This run uses the ASAP7 PDK with modified .lib files. The gates' delay, capacitance and power values were changed, so the results differ from those of the original ASAP7. The other PDK files (.lef, .gds, wire RC) are unchanged.

File: config.mk
export PLATFORM = asap7
export DESIGN_NAME = fsk_symbol_framer_flat
export DESIGN_NICKNAME = d
export VERILOG_FILES = /design/src/rtl/fsk_symbol_framer_if.sv /design/src/rtl/fsk_symbol_framer.sv /design/src/flat_wrapper.sv
export SDC_FILE = /design/constraint.sdc
export NUM_CORES = 1
export LEC_CHECK = 0
export BC_NLDM_LIB_FILES = /design/modified/asap7sc7p5t_AO_RVT_FF_nldm_211120.lib /design/modified/asap7sc7p5t_INVBUF_RVT_FF_nldm_220122.lib /design/modified/asap7sc7p5t_OA_RVT_FF_nldm_211120.lib /design/modified/asap7sc7p5t_SIMPLE_RVT_FF_nldm_211120.lib /design/modified/asap7sc7p5t_SEQ_RVT_FF_nldm_220123.lib
export BUFFER_PORTS_ARGS = -buffer_cell BUFx3_ASAP7_75t_R
export CORE_ASPECT_RATIO = 0.7
export CORE_MARGIN = 1.5
export CORE_UTILIZATION = 55
export CORNER = BC
export CTS_BUF_LIST = BUFx8_ASAP7_75t_R BUFx16f_ASAP7_75t_R
export DETAILED_ROUTE_END_ITERATION = 7
export PLACE_DENSITY = 0.81
export SLEW_MARGIN = 15
export SYNTH_ARGS = -nofsm -noshare
export SYNTH_HDL_FRONTEND = slang
export SYNTH_SLANG_ARGS = --single-unit
export TNS_END_PERCENT = 10
File: constraint.sdc
# times in ps, capacitances in fF
create_clock -name sys_clk -period 230 [get_ports sys_clk]
set_input_delay 23 -clock sys_clk [delete_from_list [all_inputs] [get_ports sys_clk]]
set_output_delay 23 -clock sys_clk [all_outputs]
set_load 5 [all_outputs]
File: src/rtl/fsk_symbol_framer_if.sv
// Byte input handshake into the FSK symbol framer.
// The producer drives in_data/in_valid and the framer answers with in_ready.
interface fsk_symbol_framer_if;
    logic [7:0] in_data;
    logic       in_valid;
    logic       in_ready;

    modport master (output in_data, output in_valid, input in_ready);
    modport slave  (input in_data, input in_valid, output in_ready);
endinterface

File: src/rtl/fsk_symbol_framer.sv
// Buffers bytes in a small FIFO and serialises each one as a UART-style frame
// on opt, one bit per baud period, idling at mark.
module fsk_symbol_framer #(
    parameter int CLK_FREQ   = 50_000_000,
    parameter int BAUD       = 1_000,
    parameter int DATA_BITS  = 8,
    parameter int PARITY_EN  = 0,
    parameter int PARITY_ODD = 0,
    parameter int FIFO_DEPTH = 4,
    localparam int LEVEL_W   = $clog2(FIFO_DEPTH) + 1
) (
    input  logic                 sys_clk,
    input  logic                 sys_rst,
    fsk_symbol_framer_if.slave   in_bus,
    output logic                 opt,
    output logic                 bit_strobe,
    output logic                 frame_done,
    output logic                 busy,
    output logic [LEVEL_W-1:0]   fifo_level
);

    localparam int BAUD_DIV = CLK_FREQ / BAUD;
    localparam int CNT_W    = (BAUD_DIV > 1) ? $clog2(BAUD_DIV) : 1;
    localparam int PTR_W    = $clog2(FIFO_DEPTH);
    localparam int IDX_W    = $clog2(DATA_BITS);
    localparam bit PAR_ODD  = (PARITY_ODD != 0);
    localparam bit PAR_EN   = (PARITY_EN != 0);

    typedef enum logic [2:0] {
        IDLE,
        START,
        DATA,
        PARITY,
        STOP
    } state_t;

    state_t               state;
    state_t               state_nxt;
    logic [DATA_BITS-1:0] fifo_mem [FIFO_DEPTH];
    logic [PTR_W-1:0]     wr_ptr;
    logic [PTR_W-1:0]     rd_ptr;
    logic [LEVEL_W-1:0]   level;
    logic                 push;
    logic                 pop;
    logic [CNT_W-1:0]     cnt;
    logic                 tick;
    logic [DATA_BITS-1:0] shift;
    logic [IDX_W-1:0]     idx;
    logic                 parity_bit;

    assign in_bus.in_ready = (level != LEVEL_W'(FIFO_DEPTH));
    assign push            = in_bus.in_valid && in_bus.in_ready;
    assign tick            = (cnt == CNT_W'(BAUD_DIV - 1));
    assign fifo_level      = level;

    always_comb begin
        state_nxt = state;
        pop       = 1'b0;
        case (state)
            IDLE: begin
                if (level != '0) begin
                    pop       = 1'b1;
                    state_nxt = START;
                end
            end
            START: begin
                if (tick) state_nxt = DATA;
            end
            DATA: begin
                if (tick && (idx == IDX_W'(DATA_BITS - 1))) begin
                    state_nxt = PAR_EN ? PARITY : STOP;
                end
            end
            PARITY: begin
                if (tick) state_nxt = STOP;
            end
            STOP: begin
                // Chain straight into the next start bit when a byte is waiting
                if (tick) begin
                    if (level != '0) begin
                        pop       = 1'b1;
                        state_nxt = START;
                    end else begin
                        state_nxt = IDLE;
                    end
                end
            end
            default: state_nxt = IDLE;
        endcase
    end

    always_ff @(posedge sys_clk) begin
        if (push) begin
            fifo_mem[wr_ptr] <= in_bus.in_data[DATA_BITS-1:0];
        end
    end

    always_ff @(posedge sys_clk) begin
        if (sys_rst) begin
            wr_ptr <= '0;
            rd_ptr <= '0;
            level  <= '0;
        end else begin
            if (push) wr_ptr <= wr_ptr + PTR_W'(1);
            if (pop)  rd_ptr <= rd_ptr + PTR_W'(1);
            case ({push, pop})
                2'b10:   level <= level + LEVEL_W'(1);
                2'b01:   level <= level - LEVEL_W'(1);
                default: level <= level;
            endcase
        end
    end

    // Outputs are registered from the current state, so opt trails the FSM by one cycle
    always_ff @(posedge sys_clk) begin
        if (sys_rst) begin
            state      <= IDLE;
            cnt        <= '0;
            shift      <= '0;
            idx        <= '0;
            parity_bit <= 1'b0;
            opt        <= 1'b1;
            bit_strobe <= 1'b0;
            frame_done <= 1'b0;
            busy       <= 1'b0;
        end else begin
            state <= state_nxt;

            if ((state == IDLE) || tick) begin
                cnt <= '0;
            end else begin
                cnt <= cnt + CNT_W'(1);
            end

            if (pop) begin
                shift      <= fifo_mem[rd_ptr];
                idx        <= '0;
                parity_bit <= (^fifo_mem[rd_ptr]) ^ PAR_ODD;
            end else if ((state == DATA) && tick) begin
                shift <= shift >> 1;
                idx   <= idx + IDX_W'(1);
            end

            case (state)
                START:   opt <= 1'b0;
                DATA:    opt <= shift[0];
                PARITY:  opt <= parity_bit;
                default: opt <= 1'b1;
            endcase

            bit_strobe <= (state != IDLE) && (cnt == '0);
            frame_done <= (state == STOP) && tick;
            busy       <= (state != IDLE);
        end
    end

endmodule

File: src/flat_wrapper.sv
// flat-port wrapper written by rule: the top's interface ports become plain ports
module fsk_symbol_framer_flat 
#(
    parameter int CLK_FREQ   = 50_000_000,
    parameter int BAUD       = 1_000,
    parameter int DATA_BITS  = 8,
    parameter int PARITY_EN  = 0,
    parameter int PARITY_ODD = 0,
    parameter int FIFO_DEPTH = 4,
    localparam int LEVEL_W   = $clog2(FIFO_DEPTH) + 1
)
  (sys_clk, sys_rst, opt, bit_strobe, frame_done, busy, fifo_level, in_bus_in_data, in_bus_in_valid, in_bus_in_ready);
  fsk_symbol_framer_if in_bus_i ();
  input  logic sys_clk;
  input  logic sys_rst;
  output logic opt;
  output logic bit_strobe;
  output logic frame_done;
  output logic busy;
  output logic [LEVEL_W-1:0] fifo_level;
  input wire logic [$bits(in_bus_i.in_data)-1:0] in_bus_in_data;
  input wire logic [$bits(in_bus_i.in_valid)-1:0] in_bus_in_valid;
  output wire logic [$bits(in_bus_i.in_ready)-1:0] in_bus_in_ready;
  assign in_bus_i.in_data = in_bus_in_data;
  assign in_bus_i.in_valid = in_bus_in_valid;
  assign in_bus_in_ready = in_bus_i.in_ready;
  fsk_symbol_framer #(.CLK_FREQ(CLK_FREQ), .BAUD(BAUD), .DATA_BITS(DATA_BITS), .PARITY_EN(PARITY_EN), .PARITY_ODD(PARITY_ODD), .FIFO_DEPTH(FIFO_DEPTH)) u_core (.sys_clk(sys_clk), .sys_rst(sys_rst), .in_bus(in_bus_i), .opt(opt), .bit_strobe(bit_strobe), .frame_done(frame_done), .busy(busy), .fifo_level(fifo_level));
endmodule
File: asap7_excerpts/config.mk
# Excerpt of asap7/config.mk
# A value set with ?= is a default, which the design's own settings replace.
export DONT_USE_CELLS          = *x1p*_ASAP7* *xp*_ASAP7*
export DONT_USE_CELLS          += SDF* ICG*
export PLACE_DENSITY ?= 0.60
export MIN_ROUTING_LAYER       ?= M2
export MIN_CLK_ROUTING_LAYER   ?= M4
export MAX_ROUTING_LAYER       ?= M7
File: asap7_excerpts/tech.lef
# Excerpt of asap7/lef/asap7_tech_1x_201209.lef
LAYER M1
  TYPE ROUTING ;
  DIRECTION VERTICAL ;
  PITCH 0.036 ;
  WIDTH 0.018 ;
END M1
LAYER M2
  TYPE ROUTING ;
  DIRECTION HORIZONTAL ;
  WIDTH 0.018 ;
  PITCH 0.045 0.036 ;
END M2
LAYER M3
  TYPE ROUTING ;
  DIRECTION VERTICAL ;
  PITCH 0.036 ;
  WIDTH 0.018 ;
END M3
LAYER M4
  TYPE ROUTING ;
  DIRECTION HORIZONTAL ;
  PITCH 0.048 ;
  WIDTH 0.024 ;
END M4
LAYER M5
  TYPE ROUTING ;
  DIRECTION VERTICAL ;
  PITCH 0.048 ;
  WIDTH 0.024 ;
END M5
LAYER M6
  TYPE ROUTING ;
  DIRECTION HORIZONTAL ;
  PITCH 0.064 ;
  WIDTH 0.032 ;
END M6
LAYER M7
  TYPE ROUTING ;
  DIRECTION VERTICAL ;
  PITCH 0.064 ;
  WIDTH 0.032 ;
  TYPE ROUTING ;
  DIRECTION VERTICAL ;
END M7
# Excerpt of asap7/lef/asap7sc7p5t_28_R_1x_220121a.lef
SITE asap7sc7p5t
  CLASS CORE ;
  SIZE 0.054 BY 0.270 ;
END asap7sc7p5t
File: asap7_excerpts/setRC.tcl
# Excerpt of asap7/setRC.tcl
# kohm/um and fF/um, for estimates until the routed wires are extracted.
set_layer_rc -layer M2 -resistance 4.62311E-02 -capacitance 1.84542E-01
set_layer_rc -layer M3 -resistance 3.63251E-02 -capacitance 1.53955E-01
set_layer_rc -layer M4 -resistance 2.03083E-02 -capacitance 1.89434E-01
set_layer_rc -layer M5 -resistance 1.93005E-02 -capacitance 1.71593E-01
set_layer_rc -layer M6 -resistance 1.18619E-02 -capacitance 1.76146E-01
set_layer_rc -layer M7 -resistance 1.25311E-02 -capacitance 1.47030E-01
set_wire_rc -signal -resistance 3.23151E-02 -capacitance 1.73323E-01
set_wire_rc -clock -resistance 5.13971E-02 -capacitance 1.44549E-01
File: asap7_excerpts/modified/cells.lib
/* Modified .lib (not the original ASAP7 values) */
/* Excerpt of the modified library that the flow read. Cells: for some kinds of gate, the type with
   the most instances after synthesis (run 1). Some cells of the worst setup path after layout (run
   1) are included. Some of that path's arcs have their delay table, with only the index points near
   the path's slews and loads. The other tables are samples, cut to their first index points. All
   files have the units and conditions of the first. Other cells, attributes and tables are omitted.
   */
/* /design/modified/asap7sc7p5t_AO_RVT_FF_nldm_211120.lib (modified) */
library (asap7sc7p5t_AO_RVT_FF_nldm_211120) {
  delay_model : table_lookup;
  capacitive_load_unit (1,ff);
  leakage_power_unit : "1pW";
  time_unit : "1ps";
  voltage_unit : "1V";
  nom_voltage : 0.77;
  lu_table_template (delay_template_7x7_x1) {
    variable_1 : input_net_transition;
    variable_2 : total_output_net_capacitance;
  }
  power_lut_template (power_template_7x7_x1) {
    variable_1 : input_transition_time;
    variable_2 : total_output_net_capacitance;
  }
  cell (AO21x1_ASAP7_75t_R) {
    area : 0.08748;
    leakage_power () {
      value : 163.21;
    }
    pin (Y) {
      direction : output;
      function : "(A1 * A2) + (B)";
      timing () {
        related_pin : "A1";
        timing_sense : positive_unate;
        timing_type : combinational;
        cell_rise (delay_template_7x7_x1) {
          index_1 ("5, 10, 20");
          index_2 ("0.72, 1.44");
          values ( \
            "8.24469, 9.76565", \
            "8.83174, 10.3552", \
            "9.80371, 11.355" \
          );
        }
      }
      internal_power () {
        related_pin : "B";
        when : "(!A1 * !A2)";
        rise_power (power_template_7x7_x1) {
          index_1 ("5, 10");
          index_2 ("0.72, 1.44");
          values ( \
            "0.198055, 0.207373", \
            "0.188545, 0.196212" \
          );
        }
      }
    }
    pin (A1) {
      direction : input;
      capacitance : 0.551807;
    }
    pin (A2) {
      direction : input;
      capacitance : 0.564414;
    }
    pin (B) {
      direction : input;
      capacitance : 0.564672;
    }
  }
}
/* /design/modified/asap7sc7p5t_INVBUF_RVT_FF_nldm_220122.lib (modified) */
library (asap7sc7p5t_INVBUF_RVT_FF_nldm_211120) {
  lu_table_template (delay_template_7x7_x1) {
    variable_1 : input_net_transition;
    variable_2 : total_output_net_capacitance;
  }
  cell (BUFx3_ASAP7_75t_R) {
    area : 0.08748;
    leakage_power () {
      value : 260.93;
    }
    pin (Y) {
      direction : output;
      function : "A";
      timing () {
        related_pin : "A";
        timing_sense : positive_unate;
        timing_type : combinational;
        cell_rise (delay_template_7x7_x1) {
          index_1 ("5, 10");
          index_2 ("1.44, 2.88");
          values ( \
            "8.93131, 10.2184", \
            "10.1084, 11.3788" \
          );
        }
      }
    }
    pin (A) {
      direction : input;
      capacitance : 0.644967;
    }
  }
  cell (INVx1_ASAP7_75t_R) {
    area : 0.04374;
    leakage_power () {
      value : 35.8778;
    }
    pin (Y) {
      direction : output;
      function : "!A";
      timing () {
        related_pin : "A";
        timing_sense : negative_unate;
        timing_type : combinational;
        cell_rise (delay_template_7x7_x1) {
          index_1 ("5, 10, 20");
          index_2 ("0.72, 1.44");
          values ( \
            "4.7877, 6.60815", \
            "6.15016, 8.15834", \
            "8.0783, 10.7458" \
          );
        }
      }
    }
    pin (A) {
      direction : input;
      capacitance : 0.834134;
    }
  }
}
/* /design/modified/asap7sc7p5t_OA_RVT_FF_nldm_211120.lib (modified) */
library (asap7sc7p5t_OA_RVT_FF_nldm_211120) {
  lu_table_template (delay_template_7x7_x1) {
    variable_1 : input_net_transition;
    variable_2 : total_output_net_capacitance;
  }
  cell (OA211x2_ASAP7_75t_R) {
    area : 0.11664;
    leakage_power () {
      value : 174.693;
    }
    pin (Y) {
      direction : output;
      function : "(A1 * B * C) + (A2 * B * C)";
      timing () {
        related_pin : "A1";
        timing_sense : positive_unate;
        timing_type : combinational;
        cell_rise (delay_template_7x7_x1) {
          index_1 ("5, 10");
          index_2 ("1.44, 2.88");
          values ( \
            "11.6154, 13.3461", \
            "12.4672, 14.1405" \
          );
        }
      }
    }
    pin (A1) {
      direction : input;
      capacitance : 0.524931;
    }
    pin (A2) {
      direction : input;
      capacitance : 0.553306;
    }
    pin (B) {
      direction : input;
      capacitance : 0.423906;
    }
    pin (C) {
      direction : input;
      capacitance : 0.433843;
    }
  }
}
/* /design/modified/asap7sc7p5t_SIMPLE_RVT_FF_nldm_211120.lib (modified) */
library (asap7sc7p5t_SIMPLE_RVT_FF_nldm_250407) {
  lu_table_template (delay_template_7x7) {
    variable_1 : input_net_transition;
    variable_2 : total_output_net_capacitance;
  }
  power_lut_template (power_template_7x7) {
    variable_1 : input_transition_time;
    variable_2 : total_output_net_capacitance;
  }
  cell (AND2x2_ASAP7_75t_R) {
    area : 0.08748;
    cell_leakage_power : 110.581;
    leakage_power () {
      value : 110.581;
    }
    pin (Y) {
      direction : output;
      function : "(A * B)";
    }
    pin (A) {
      direction : input;
      capacitance : 0.689943;
    }
    pin (B) {
      direction : input;
      capacitance : 0.703953;
    }
  }
  cell (AND3x2_ASAP7_75t_R) {
    area : 0.10206;
    pin (Y) {
      direction : output;
      function : "(A * B * C)";
      timing () {
        related_pin : "C";
        timing_sense : positive_unate;
        timing_type : combinational;
        cell_rise (delay_template_7x7) {
          index_1 ("5, 10");
          index_2 ("1.44, 2.88, 5.76");
          values ( \
            "17.7306, 20.2224, 24.3526", \
            "18.323, 20.8113, 24.9438" \
          );
        }
      }
    }
    pin (A) {
      direction : input;
      capacitance : 0.798034;
    }
    pin (B) {
      direction : input;
      capacitance : 0.747049;
    }
    pin (C) {
      direction : input;
      capacitance : 0.787532;
    }
  }
  cell (NAND2x1_ASAP7_75t_R) {
    area : 0.08748;
    cell_leakage_power : 108.074;
    leakage_power () {
      value : 108.074;
    }
    pin (Y) {
      direction : output;
      function : "(!A) + (!B)";
      timing () {
        related_pin : "A";
        timing_sense : negative_unate;
        timing_type : combinational;
        cell_rise (delay_template_7x7) {
          index_1 ("5, 10, 20");
          index_2 ("0.72, 1.44, 2.88");
          values ( \
            "6.35905, 8.0009, 11.1924", \
            "7.70306, 9.35472, 12.568", \
            "10.0813, 12.0465, 15.3865" \
          );
        }
      }
    }
    pin (A) {
      direction : input;
      capacitance : 0.906343;
    }
    pin (B) {
      direction : input;
      capacitance : 0.907662;
    }
  }
  cell (NOR2x1_ASAP7_75t_R) {
    area : 0.08748;
    cell_leakage_power : 54.5888;
    leakage_power () {
      value : 54.5888;
    }
    pin (Y) {
      direction : output;
      function : "(!A * !B)";
      timing () {
        related_pin : "A";
        timing_sense : negative_unate;
        timing_type : combinational;
        cell_rise (delay_template_7x7) {
          index_1 ("5, 10, 20");
          index_2 ("0.72, 1.44");
          values ( \
            "4.87375, 6.23068", \
            "5.74918, 7.14942", \
            "6.87701, 8.54648" \
          );
        }
      }
      internal_power () {
        related_pin : "B";
        rise_power (power_template_7x7) {
          index_1 ("5, 10");
          index_2 ("0.72, 1.44");
          values ( \
            "0.833371, 0.85263", \
            "0.811958, 0.82793" \
          );
        }
      }
    }
    pin (A) {
      direction : input;
      capacitance : 0.947813;
    }
    pin (B) {
      direction : input;
      capacitance : 0.960645;
    }
  }
  cell (OR3x1_ASAP7_75t_R) {
    area : 0.08748;
    cell_leakage_power : 91.7364;
    leakage_power () {
      value : 91.7364;
    }
    pin (Y) {
      direction : output;
      function : "(A) + (B) + (C)";
      timing () {
        related_pin : "C";
        timing_sense : positive_unate;
        timing_type : combinational;
        cell_fall (delay_template_7x7) {
          index_1 ("20, 40");
          index_2 ("1.44, 2.88, 5.76");
          values ( \
            "15.9293, 18.6558, 23.3873", \
            "17.6159, 20.4212, 25.2195" \
          );
        }
      }
    }
    pin (A) {
      direction : input;
      capacitance : 0.607936;
    }
    pin (B) {
      direction : input;
      capacitance : 0.570264;
    }
    pin (C) {
      direction : input;
      capacitance : 0.601029;
    }
  }
  cell (OR4x1_ASAP7_75t_R) {
    area : 0.10206;
    pin (Y) {
      direction : output;
      function : "(A) + (B) + (C) + (D)";
      timing () {
        related_pin : "B";
        timing_sense : positive_unate;
        timing_type : combinational;
        cell_fall (delay_template_7x7) {
          index_1 ("20, 40");
          index_2 ("2.88, 5.76, 11.52, 23.04");
          values ( \
            "22.0145, 27.0884, 36.129, 53.3698", \
            "24.5955, 29.738, 38.7952, 56.0474" \
          );
        }
      }
      timing () {
        related_pin : "C";
        timing_sense : positive_unate;
        timing_type : combinational;
        cell_fall (delay_template_7x7) {
          index_1 ("20, 40");
          index_2 ("5.76, 11.52");
          values ( \
            "27.63, 36.6674", \
            "29.6952, 38.7535" \
          );
        }
      }
    }
    pin (A) {
      direction : input;
      capacitance : 0.610945;
    }
    pin (B) {
      direction : input;
      capacitance : 0.57069;
    }
    pin (C) {
      direction : input;
      capacitance : 0.569471;
    }
    pin (D) {
      direction : input;
      capacitance : 0.586312;
    }
  }
  cell (XOR2x2_ASAP7_75t_R) {
    area : 0.16038;
    cell_leakage_power : 181.378;
    leakage_power () {
      value : 181.378;
    }
    pin (Y) {
      direction : output;
      function : "(A * !B) + (!A * B)";
      timing () {
        related_pin : "B";
        timing_sense : non_unate;
        timing_type : combinational;
        cell_rise (delay_template_7x7) {
          index_1 ("5, 10");
          index_2 ("1.44, 2.88, 5.76");
          values ( \
            "22.5685, 25.0558, 29.3122", \
            "24.1225, 26.6169, 30.8626" \
          );
        }
      }
    }
    pin (A) {
      direction : input;
      capacitance : 0.846452;
    }
    pin (B) {
      direction : input;
      capacitance : 0.919479;
    }
  }
}
/* /design/modified/asap7sc7p5t_SEQ_RVT_FF_nldm_220123.lib (modified) */
library (asap7sc7p5t_SEQ_RVT_FF_nldm_220123) {
  lu_table_template (delay_template_7x7) {
    variable_1 : input_net_transition;
    variable_2 : total_output_net_capacitance;
  }
  power_lut_template (passive_power_template_7x1) {
    variable_1 : input_transition_time;
  }
  cell (DFFHQNx1_ASAP7_75t_R) {
    area : 0.2916;
    leakage_power () {
      value : 153.712;
    }
    pin (QN) {
      direction : output;
      function : "IQN";
      timing () {
        related_pin : "CLK";
        timing_sense : non_unate;
        timing_type : rising_edge;
        cell_fall (delay_template_7x7) {
          index_1 ("5, 10, 20, 40");
          index_2 ("2.88, 5.76");
          values ( \
            "33.2524, 40.3404", \
            "34.476, 41.5632", \
            "36.6439, 43.7334", \
            "39.7798, 46.8692" \
          );
        }
      }
    }
    pin (CLK) {
      direction : input;
      capacitance : 0.558551;
      internal_power () {
        when : "(!D * !QN)";
        fall_power (passive_power_template_7x1) {
          index_1 ("5, 10, 20");
          values ( \
            "1.2263, 1.2164, 1.20759" \
          );
        }
      }
    }
    pin (D) {
      direction : input;
      capacitance : 0.664844;
    }
    ff (IQN,IQNN) {
      clocked_on : "CLK";
      next_state : "!D";
    }
  }
}
# results with the modified .lib
**Word level (Yosys, flattened, before mapping)**

Memories as Yosys holds them, arrays and structs flattened. A register that Yosys moved wholly into a read port is not among the register bits.
Cells that the tools add are included.

- Memories: 1
- Output and inout port bits: 8
- Flip-flop bits (word level): 42
- Logic and storage cells: 67
- Bits in writable memories: 32

Memory list:

| memory | words | bits a word | rd ports | clocked after memory_dff | write ports | RTL line | source |
|---|---|---|---|---|---|---|---|
| u_core.fifo_mem | 4 | 8 | 1 | 1 | 1 | fsk_symbol_framer.sv:39 | `logic [DATA_BITS-1:0] fifo_mem [FIFO_DEPTH];` |

- Reduce and logical (&&, ||, !) cells: 16
- Muxes and demuxes: 18
- Equality and inequality tests: 14
- $add $sub $neg: 6

Operators by type and width:

| operator | count |
|---|---|
| 16-bit by 1-bit adder with 16-bit output (second input constant) | 1 |
| 16-bit equality test (second input constant) | 1 |
| 16-bit zero test | 1 |
| 8-bit 2-to-1 mux | 2 |
| 3-bit 2-to-1 mux | 5 |
| 3-bit case mux with 5 select lines | 1 |
| 2-bit by 1-bit != test with 1-bit output (second input constant) | 5 |
| 8-bit XOR reduction | 1 |
| 3-bit by 1-bit adder with 3-bit output (second input constant) | 2 |
| 3-bit by 2-bit equality test with 1-bit output (second input constant) | 2 |
| 3-bit equality test (second input constant) | 2 |
| 3-bit case mux with 2 select lines | 1 |
| 3-bit nonzero test | 2 |
| 1-bit logical AND | 5 |
| 1-bit 2-to-1 mux | 5 |
| 5-bit AND reduction | 1 |
| 2-bit by 1-bit adder with 2-bit output (second input constant) | 2 |
| 2-bit 2-to-1 mux | 2 |
| 2-bit nonzero test | 2 |
| 2-bit OR reduction | 2 |
| 3-bit by 1-bit equality test with 1-bit output (second input constant) | 1 |
| 3-bit zero test | 1 |
| 3-bit != test (second input constant) | 1 |
| 1-bit case mux with 3 select lines | 1 |
| other kinds (5) | 5 |

**Longest topological paths before layout**

Gate-level depths: netlist (run 1).

- Word-level depth: 6
- Mapped depth: 8

**Worst setup path after synthesis (run 1)**

No wires, ideal clock.

- Path type: reg-to-reg
- Start point: register u_core.cnt[4]
- End point: register u_core.idx[2]
- Arrival: 153.7 ps
- Setup time: 12.1 ps
- Path slack: 64.3 ps
- Buffers on the path: 1
- Cell stages (with the launch flop): 8
- Cell sequence: DFFHQNx1 -> AND5x2 -> NAND3x2 -> OR4x1 -> BUFx6f -> OR3x1 -> XOR2x2 -> AND3x2

- Longest elaborated chain between the ends: 4
- Elaborated cells between the ends (all ways): 5

Ends and longest elaborated chain:

| item | RTL line | source |
|---|---|---|
| start: declaration | fsk_symbol_framer.sv:45 | `logic [CNT_W-1:0] cnt;` |
| start signal: assignment | fsk_symbol_framer.sv:132 | `cnt <= cnt + CNT_W'(1);` |
| 16-bit equality test (*) | fsk_symbol_framer.sv:53 | `assign tick = (cnt == CNT_W'(BAUD_DIV - 1));` |
| 1-bit 2-to-1 mux | fsk_symbol_framer.sv:79 | `if (tick) begin` |
| 1-bit case mux with 2 select lines | fsk_symbol_framer.sv:59 | `case (state)` |
| 2-bit OR reduction (no line) | n/a |  |
| end signal: assignment | fsk_symbol_framer.sv:141 | `idx <= idx + IDX_W'(1);` |
| end: declaration | fsk_symbol_framer.sv:48 | `logic [IDX_W-1:0] idx;` |

Mark *: on every way between the ends. The rest lies on a longest branch, timed or not.
A chain may end at the register's enable or synchronous reset.

**Worst setup path after layout (run 1)**

- Start point: register u_core.cnt[0]
- End point: register u_core.idx[2]

The elaborated chain is that of the path after synthesis.

**The excerpt's cells in the synthesized netlist (run 1)**

Cells by type:

| cell | count | area (µm²) |
|---|---|---|
| DFFHQNx1 | 76 | 22.162 |
| NOR2x1 | 37 | 3.237 |
| AO21x1 | 35 | 3.062 |
| AND2x2 | 32 | 2.799 |
| OR3x1 | 21 | 1.837 |
| INVx1 | 20 | 0.875 |
| NAND2x1 | 14 | 1.225 |
| BUFx3 | 11 | 0.962 |
| OA211x2 | 10 | 1.166 |
| XOR2x2 | 6 | 0.962 |
| OR4x1 | 6 | 0.612 |
| AND3x2 | 4 | 0.408 |
| types not in the excerpt (22) | 128 | 17.758 |
| all cells | 400 | 57.066 |

**Cell delays on the worst setup path of the routed design (run 1)**

Loads are pin plus wire capacitance. Wire resistance can move a delay away from a plain table lookup.

- Path type: reg-to-reg
- Clock arrival at the launching flip-flop: 30.7 ps

Arcs:

| cell | timing arc | edge in and out | wire delay to the input (ps) | input transition (ps) | fanout | output load (fF) | arc delay (ps) | output arrival (ps) |
|---|---|---|---|---|---|---|---|---|
| DFFHQNx1 | CLK->QN | rise->fall | 0.0 | 10.1 | 6 | 5.44 | 40.6 | 71.3 |
| OR4x1 | C->Y | fall->fall | 0.2 | 30.4 | 11 | 8.91 | 33.0 | 104.5 |
| OR4x1 | B->Y | fall->fall | 1.4 | 34.2 | 9 | 6.49 | 29.8 | 135.7 |
| OR3x1 | C->Y | fall->fall | 0.7 | 25.7 | 2 | 1.80 | 17.0 | 153.4 |
| XOR2x2 | B->Y | fall->rise | 0.1 | 9.2 | 1 | 0.94 | 23.0 | 176.5 |
| AND3x2 | C->Y | rise->rise | 0.1 | 7.0 | 1 | 0.72 | 16.7 | 193.3 |

- Arrival: 193.4 ps
- Required time: 252.8 ps
- Path slack: 59.4 ps

# results with the modified .lib
==> qor.yml, run 1 <==
power_and_ir_drop:
  combPwrFrac_pct: 39.5
  power_frac_seq_pct: 43.2
  power.internal_uw: 2505
  leakage_uw: 0.04852
  p_sw_share_pct: 23.78
  vdd_drop_max_v: 0.01316
  switchingPower_uw: 781.7
  p_per_area_nw_per_um2: 53860
  pwr-share-clk_pct: 17.3
worst_setup_path:
  worstSetupStartpoint: "u_core.cnt[0]"
  reg2reg_from: "u_core.cnt[0]"
  r2r_slack_ps: 59
  cp.arrival_ps: 193
  r2r_cells: 5
  crit_end: "u_core.idx[2]"
  worst-path-max-fanout: 11
  cp-start-kind: "flop"
  cp-end-kind: "flop"
  setup.worst_path.class: "flop to flop"
  required_ps: 253
  r2r_end: "u_core.idx[2]"
timing:
  relSlewSlack_pct: 72.17
  clock_skew_ps: 2.879
  fin_crit_ps: 170.6
  finalMaxSlewViolations: 0
  rsz0062_at_grt: "false"
  fmax_mhz: 5862
  tightestPinTransition_ps: 89.04
  hold_viol: 0
  setup-tns-final_ps: 0
  finalCritPeriodShare_pct: 74.17
  setup_viol: 0
  hold_slack_ps: 0.8677
worst_hold_path:
  hold_class: "input port to flop"
  min_from: "in_bus_in_data[3]"
flow_run:
  maxCapViolCount: 0
route:
  drt_iter0_drc: 99
  drc: 0
  routedWlPerCell_um: 1.927
  routed-wl-m3_um: 409
  vias: 3576
  via_per_inst: 7.466
  ant_nets: 0
  drt-m2-wl_um: 408
  wl_m4_um: 88
  postRouteWirelength_um: 923
  drt_first_pass_iters: 2
yosys:
  yosysUniqueCellTypes: 34
  synth_ff_type: "DFFHQNx1"
  synthArstFlopShare_pct: 0
  syn_inst: 400
  ys_ff_latch: 76
  netlist_area_sq_um: 57.07
  syn_avg_cell_area_sq_um: 0.1427
  syn_nets: 411
  ys_seq_area_share_pct: 38.83
  ys_warn_count: 1
placed_design:
  gp_congestion: 0.5537
  placedCellCount: 462
  portBuffers: 18
  hpwlAfterDp_um: 675.7
  dpl_cell_area_sq_um: 58.80
floorplanning:
  die_area_sq_um: 174.8
  coreArea_sq_um: 101.7
  dieWidth_um: 15.17
  die_h_um: 11.52
  boundaryPins: 19
  rows: 31
  start_util_pct: 56.11
clocking:
  clk_path_buf_depth: 2
  clock_sinks: 76
  clk_pin_slew_worst_paths_ps: 11
  numCtsBuffers: 9
  worstSkewPairLatency_ps: 31
  root_buffer: "BUFx8"
  cts_resized: 0
  cts_tree: "built"
  cts_max_level: 3
final_layout:
  drive_gt1_share_pct: 33.33
  stdcell_count: 479
  nets: 424
  final_common_cell: "DFFHQNx1"
  diodes: 0
  stdcell_area_sq_um: 61.03
  areaGrowthSynthToFinish_pct: 6.950
  fin_util_pct: 60.01
  final_cell_mix: "76 x DFFHQNx1, 37 x NOR2x1, 35 x AO21x1"
  n_fill_cell: 472
grt:
  grt.overflow.total: 0
  grt_max_degree: 27
  grt_pass1_vias: 3214
  grt_pass1_wl_um: 1533
  track_usage_pct: 6.618
outcome:
  outcome: "finished, final reports clean"
[state kept, by name, summed over array words and instances (netlist names), named ones only]
name	cells
u_core.bit_strobe	1
u_core.opt	1
u_core.fifo_level	3
u_core.shift	8
u_core.rd_ptr	2
u_core.parity_bit	1
u_core.busy	1
u_core.state	3
u_core.frame_done	1
u_core.cnt	16
u_core.fifo_mem	32
u_core.idx	3
u_core.wr_ptr	2
[logic make-up after synthesis]
logic type	count (synthesis)	share of synthesized area (%)
xor gates and xnor gates	10	2.836
and+or+nand+nor	155	25.17
AOI/OAI and AO/OA	117	28.16
buffers and inverters	42	5.008
DFF	76	38.83
[cells in the mapped netlist, types with 2 or more instances]
library cell	n	area share (%)
BUFx6f	3	0.77
AOI21x1	12	2.5
AND3x2	4	0.72
OR2x2	7	1.1
AO21x1	35	5.4
AOI211x1	13	4.0
NOR2x1	37	5.7
OR3x1	21	3.2
BUFx2	7	0.89
OA22x2	7	1.8
DFFHQNx1	76	39
OA211x2	10	2.0
NAND2x1	14	2.1
OA21x2	8	1.4
AND4x1	8	1.4
OAI21x1	7	1.4
OR4x1	6	1.1
AO211x2	20	8.2
XNOR2x2	3	0.84
XOR2x2	6	1.7
AND3x1	21	3.2
OA31x2	2	0.77
INVx1	20	1.5
BUFx3	11	1.7
AND2x2	32	4.9
AO221x1	2	0.51
[per-stage QoR]
step | total power, uW | setup slack [ps]
finish | 3287 | 59.40
global route | 3355 | 55.62
CTS | 3293 | 60.96
detailed placement | 2739 | 58.66
global placement | 2729 | 61.02
floorplan | 2691 | 64.28
[timing repair]
action | 4_1_cts | 5_1_grt
endpoints found under the hold margin | 0 | 3
hold buffers | 0 | 2
setup buffers | 0 | 0
[metal layers]
layer / up-vias / GRT usage [%] / share of wire, %
M7: - / 0 / 0
M5: 0 / 1.355 / 1.7
M4: 29 / 2.873 / 9.5
M1: 1444 / - / -
M3: 172 / 11.81 / 44
M6: 0 / 0 / 0
M2: 1931 / 16.35 / 44
[final cells by class]
cell class	instances	area, sq um	share of cell area (%)
Timing Repair Buffer	23	1.983	3.249
Clock buffer	10	1.750	2.867
Multi-Input combinational cell	282	32.05	52.51
Clock inverter	5	0.3353	0.5495
Sequential cell	76	22.16	36.31
Inverter	21	0.9477	1.553
Tap cell	62	1.808	2.962
[critical path: stages, from the launching register on]
cell	delay, ps
DFFHQNx1	41
OR4x1	33
OR4x1	30
OR3x1	17
XOR2x2	23
AND3x2	17
[worst min path at each step]
stage	endpoint	slack, ps	depth (start not counted)
global route	u_core.fifo_mem[0][4]	0.2	2
CTS	u_core.fifo_mem[0][6]	0.4	2
detailed placement	u_core.shift[2]	32	2
floorplan	u_core.fifo_mem[0][6]	24	1
global placement	u_core.shift[7]	31	2
finish	u_core.fifo_mem[1][3]	0.9	2
[power by group through the flow]
stage	Combinational, uW	Clock (uW)	Sequential, uW
6_report	1300	569	1420
5_1_grt	1340	586	1430
4_1_cts	1300	573	1420
3_5_place_dp	1290	0	1440
3_3_place_gp	1290	0	1440
2_1_floorplan	1260	0	1430
Note: power is estimated with default switching activity, not from simulation.
==> run 2: changes to the inputs <==
ABC_AREA = 1   (was not set)
PLACE_DENSITY = 0.8   (was 0.81)
clock period = 160 ps   (was 230 ps; I/O delays follow)
# results with the modified .lib
==> run 2 against run 1 <==
Compared with the run above: synthesized cell count rose by 18%; die area rose by 3.8%; wire length rose by 5.5%; highest routed layer unchanged; power rose by 68%; design area rose by 7.7%; sequential cell count did not move; sequential share of layout area fell by 2.6 points; combinational power rose by 96%.
==> qor.yml, run 2 <==
placed_design:
  hpwlAfterDp_um: 749.2
  portBuffers: 18
  gp_congestion: 0.5207
route:
  via_per_inst: 6.842
  vias: 3948
  drt_iter0_drc: 41
  wl_m4_um: 76
  drt-m2-wl_um: 419
  routedWlPerCell_um: 1.688
  ant_nets: 0
  drt_first_pass_iters: 2
  drc: 0
  routed-wl-m3_um: 464
  postRouteWirelength_um: 974
timing:
  hold_viol: 0
  tightestPinTransition_ps: 54.38
  setup-tns-final_ps: 0
  clock_skew_ps: 2.866
  rsz0062_at_grt: "false"
  fin_crit_ps: 146.9
  hold_slack_ps: 1.754
  relSlewSlack_pct: 83.01
  finalMaxSlewViolations: 0
  setup_viol: 0
  fmax_mhz: 6809
  finalCritPeriodShare_pct: 91.80
worst_setup_path:
  worstSetupStartpoint: "u_core.cnt[9]"
  cp-start-kind: "flop"
  r2r_slack_ps: 13
  cp-end-kind: "flop"
  cp.arrival_ps: 170
  required_ps: 183
  reg2reg_from: "u_core.cnt[9]"
  r2r_cells: 9
  worst-path-max-fanout: 16
  r2r_end: "u_core.rd_ptr[0]"
  setup.worst_path.class: "flop to flop"
  crit_end: "u_core.rd_ptr[0]"
yosys:
  syn_avg_cell_area_sq_um: 0.1269
  ys_ff_latch: 76
  syn_nets: 483
  synth_common_cells: "82 x NOR2x1, 76 x DFFHQNx1, 67 x NAND2x1"
  yosysUniqueCellTypes: 33
  netlist.top_cell.by_area: "DFFHQNx1"
  ys_seq_area_share_pct: 37.00
  synth.most_common_cell: "NOR2x1"
  synth_top_area_share_pct: 37.00
  synth_ff_type: "DFFHQNx1"
  netlist_area_sq_um: 59.90
  synth.area.top_cells: "DFFHQNx1 37%, NOR2x1 12%, NAND2x1 9.8%, OA21x2 6.5%, OAI21x1 5.6%"
  ys_warn_count: 1
  syn_inst: 472
  synthArstFlopShare_pct: 0
flow_run:
  maxCapViolCount: 0
clocking:
  root_buffer: "BUFx8"
  worstSkewPairLatency_ps: 32
  clk_path_buf_depth: 2
  cts_max_level: 3
  clk_pin_slew_worst_paths_ps: 13
  clock_sinks: 76
  numCtsBuffers: 9
  cts_tree: "built"
floorplanning:
  rows: 31
  dieWidth_um: 15.47
  die_h_um: 11.73
  start_util_pct: 57.62
  coreArea_sq_um: 104.0
  die_area_sq_um: 181.5
  boundaryPins: 19
final_layout:
  final_cell_mix: "82 x NOR2x1, 76 x DFFHQNx1, 67 x NAND2x1"
  diodes: 0
  reg_top3: "u_core.fifo_mem (32), u_core.cnt (16), u_core.shift (8)"
  largest_register_ffs: 32
  areaGrowthSynthToFinish_pct: 9.761
  drive_gt1_share_pct: 25.05
  final_common_cell: "NOR2x1"
  nets: 521
  top_register: "u_core.fifo_mem"
power_and_ir_drop:
  p_sw_share_pct: 30.93
  vdd_drop_max_v: 0.02005
  power_frac_seq_pct: 38.5
  p_per_area_nw_per_um2: 84220
  pwr-share-clk_pct: 15.4
  power.internal_uw: 3824
  combPwrFrac_pct: 46.1
  leakage_uw: 0.05630
  switchingPower_uw: 1712
grt:
  grt_pass1_vias: 3654
  grt_max_degree: 18
  grt_pass1_wl_um: 1640
  track_usage_pct: 6.787
  grt.overflow.total: 0
outcome:
  outcome: "finished, final reports clean"
worst_hold_path:
  hold_class: "input port to flop"
==> run 2: cells by family after synthesis <==
| group | after synthesis | share of synthesized area, % |
|---|---|---|
| flip-flops | 76 | 37.00 |
| buffers and inverters | 65 | 6.962 |
| AO/OA/AOI/OAI | 120 | 22.61 |
| XOR/XNOR | 4 | 1.071 |
| AND/OR/NAND/NOR | 207 | 32.35 |
==> run 2: critical path, stage by stage, from the launching register on <==
cell      delay, ps
DFFHQNx1         36
INVx2             9
NAND2x1           8
NOR2x1            8
NAND2x2           8
OAI21x1           7
NAND2x2          18
INVx6            14
NAND2x2          12
AND3x1           16
==> run 2: how the worst min path moves through the flow <==
stage,start,endpoint,slack (ps),depth (start not counted)
floorplan,in_bus_in_data[1],u_core.fifo_mem[3][1],18,1
global placement,in_bus_in_data[1],u_core.fifo_mem[1][1],27,2
detailed placement,in_bus_in_data[1],u_core.fifo_mem[3][1],27,2
CTS,in_bus_in_data[1],u_core.fifo_mem[2][1],2,3
global route,in_bus_in_data[1],u_core.fifo_mem[2][1],2,3
finish,in_bus_in_data[1],u_core.fifo_mem[1][1],2,3
==> run 2: power groups by stage <==
stage	Combinational, uW	Clock, uW	Sequential, uW
3_3_place_gp	2520	0	2170
4_1_cts	2560	856	2130
2_1_floorplan	2410	0	2150
3_5_place_dp	2550	0	2170
5_1_grt	2650	877	2150
6_report	2550	851	2130
==> run 2: layer usage <==
layer / part of all wire (%) / up-vias / global-route usage (%)
M1: - / 1621 / -
M2: 43 / 2147 / 15.87
M3: 48 / 163 / 13.25
M4: 7.8 / 17 / 2.416
M5: 1.4 / 0 / 1.309
M6: 0 / 0 / 0
M7: 0 / - / 0
==> run 2: what timing repair did <==
| action | 4_1_cts | 5_1_grt |
|---|---|---|
| endpoints found under the hold margin | 40 | 0 |
| hold buffers | 9 | 0 |
| setup buffers | 0 | 0 |
| resized for setup | 0 | 0 |
==> run 2: cell type report <==
| cell class | count | area, sq um |
|---|---|---|
| clock buffer | 10 | 1.750 |
| clock inverter | 6 | 0.4520 |
| fill | 545 | 38.21 |
| inverter | 51 | 2.552 |
| multi-input combinational | 331 | 33.56 |
| sequential | 76 | 22.16 |
| tap | 62 | 1.808 |
| timing repair buffer | 41 | 3.455 |
==> run 2: through the flow <==
| stage | setup WS, ps | power [uW] | instances | area, sq um | util (%) |
|---|---|---|---|---|---|
| after floorplan | 3.914 | 4565 | 472 | 59.89 | - |
| after global placement | 14.48 | 4685 | 552 | 62.88 | 60.49 |
| after detailed placement | 11.48 | 4717 | 552 | 62.88 | 60.49 |
| after CTS | 14.60 | 5551 | 577 | 65.74 | 63.24 |
| after global routing | 7.143 | 5675 | 577 | 65.74 | 63.24 |
| final | 13.13 | 5537 | 577 | 65.74 | 63.24 |
==> run 3: changes to the inputs <==
CORE_MARGIN = 2.5   (was 1.5)
PLACE_DENSITY = 0.81   (was 0.8)
# results with the modified .lib
==> run 3 against run 2 <==
Compared with the run above: power up 0.45%; critical path depth down 1; clock skew down 0.61 ps; clock power up 2%; die area up 32%; sequential cell count unchanged; critical path type unchanged; critical endpoint is now u_core.shift[6]; largest power group unchanged.
==> qor.yml, run 3 (synthesis results as in run 2) <==
outcome:
  outcome: "finished, final reports clean"
floorplanning:
  dieWidth_um: 17.47
  boundaryPins: 19
  die_area_sq_um: 239.9
  start_util_pct: 57.62
  rows: 31
  coreArea_sq_um: 104.0
  die_h_um: 13.73
clocking:
  clk_path_buf_depth: 2
  cts_tree: "built"
  clk_pin_slew_worst_paths_ps: 11
  cts-hold-fix-buffers: 9
  numCtsBuffers: 9
  worstSkewPairLatency_ps: 31
  cts_max_level: 3
  cts_setup_buffers: 0
  clock_sinks: 76
  cts_resized: 0
  root_buffer: "BUFx8"
route:
  drc: 0
  wl_m4_um: 95
  vias: 3916
  ant_nets: 0
  routedWlPerCell_um: 1.723
  drt_iter0_drc: 102
  via_per_inst: 6.787
  routed-wl-m3_um: 457
  drt_first_pass_iters: 4
  drt-m2-wl_um: 422
  postRouteWirelength_um: 994
final_layout:
  areaGrowthSynthToFinish_pct: 9.809
  top_register: "u_core.fifo_mem"
  final_cell_mix: "82 x NOR2x1, 76 x DFFHQNx1, 67 x NAND2x1"
  diodes: 0
  nets: 521
  largest_register_ffs: 32
  final_common_cell: "NOR2x1"
  drive_gt1_share_pct: 25.05
  reg_top3: "u_core.fifo_mem (32), u_core.cnt (16), u_core.shift (8)"
timing:
  setup_viol: 0
  fin_crit_ps: 149.3
  setup-tns-final_ps: 0
  clock_skew_ps: 2.259
  fmax_mhz: 6697
  rsz0062_at_grt: "false"
  finalCritPeriodShare_pct: 93.32
  relSlewSlack_pct: 83.33
  fin_ws_ps: 10.69
  hold_viol: 0
  tightestPinTransition_ps: 53.35
  finalMaxSlewViolations: 0
worst_setup_path:
  setup.worst_path.class: "flop to flop"
  required_ps: 183
  worst-path-max-fanout: 8
  cp-start-kind: "flop"
  cp.arrival_ps: 172
  cp-end-kind: "flop"
power_and_ir_drop:
  leakage_uw: 0.05637
  p_per_area_nw_per_um2: 84560
  combPwrFrac_pct: 45.9
  p_sw_share_pct: 30.38
  switchingPower_uw: 1690
  power.internal_uw: 3872
  power_frac_seq_pct: 38.4
  vdd_drop_max_v: 0.01816
  pwr-share-clk_pct: 15.6
placed_design:
  portBuffers: 18
  gp_congestion: 0.5317
  pre_cts_slack_ps: 10.78
  hpwlAfterDp_um: 758.7
grt:
  grt_pass1_vias: 3752
  grt_max_degree: 18
  track_usage_pct: 5.305
  grt.overflow.total: 0
  grt_pass1_wl_um: 1712
flow_run:
  maxCapViolCount: 0
worst_hold_path:
  hold_class: "input port to flop"
-- run 3: cell types whose count changed in the layout (fill, tap and decap cells not counted) --
cell,previous run,this run
BUFx8,10,11
INVx4,7,4
INVx2,7,9
-- run 3: through the flow --
stage                     hold slack (ps)  std cells  util, %  area (sq um)  power [uW]
after floorplan                     17.50        472        -         59.89        4565
after global placement              27.16        552    60.49         62.88        4689
after detailed placement            27.14        552    60.49         62.88        4716
after CTS                           1.587        577    63.27         65.77        5573
after global routing               0.8782        577    63.27         65.77        5708
final                               2.978        577    63.27         65.77        5562
-- run 3: worst paths after layout --
| path | start | end | slack [ps] | cells after the start |
|---|---|---|---|---|
| min reg2reg | u_core.cnt[13] | u_core.cnt[13] | 30 | 1 |
| max reg2reg | u_core.cnt[0] | u_core.shift[6] | 11 | 8 |
| max | u_core.cnt[0] | u_core.shift[6] | 11 | 8 |
| min | in_bus_in_data[1] | u_core.fifo_mem[0][1] | 3 | 3 |
-- run 3: layout make-up --
cell class	instances	area (sq um)
fillers	523	38.19
clock buffers	11	1.925
multi-input cells	331	33.56
repair buffers	41	3.455
clock inverters	5	0.3062
inverters	51	2.552
flip-flops and latches	76	22.16
well taps	62	1.808
-- run 3: power groups by stage --
stage / Combinational, uW / Sequential, uW / Clock [uW]
2_1_floorplan: 2410 / 2150 / 0
3_3_place_gp: 2520 / 2170 / 0
3_5_place_dp: 2540 / 2170 / 0
4_1_cts: 2560 / 2140 / 874
5_1_grt: 2660 / 2150 / 898
6_report: 2560 / 2140 / 869
-- run 3: critical path, stage by stage, from the launching register on --
cell      delay [ps]
DFFHQNx1          36
OR2x2             15
NOR2x1             8
NAND2x1           11
NOR2x1            13
NAND2x1           13
INVx1             21
OR3x1             17
AOI21x1            5
-- run 3: layer usage --
metal  vias to the layer above  track usage (%)  part of all wire, %
M2                        2102            12.34                   42
M6                           0                0                    0
M1                        1621                -                    -
M3                         169            9.942                   46
M7                           -                0                    0
M4                          24            2.165                  9.6
M5                           0            1.377                  1.9
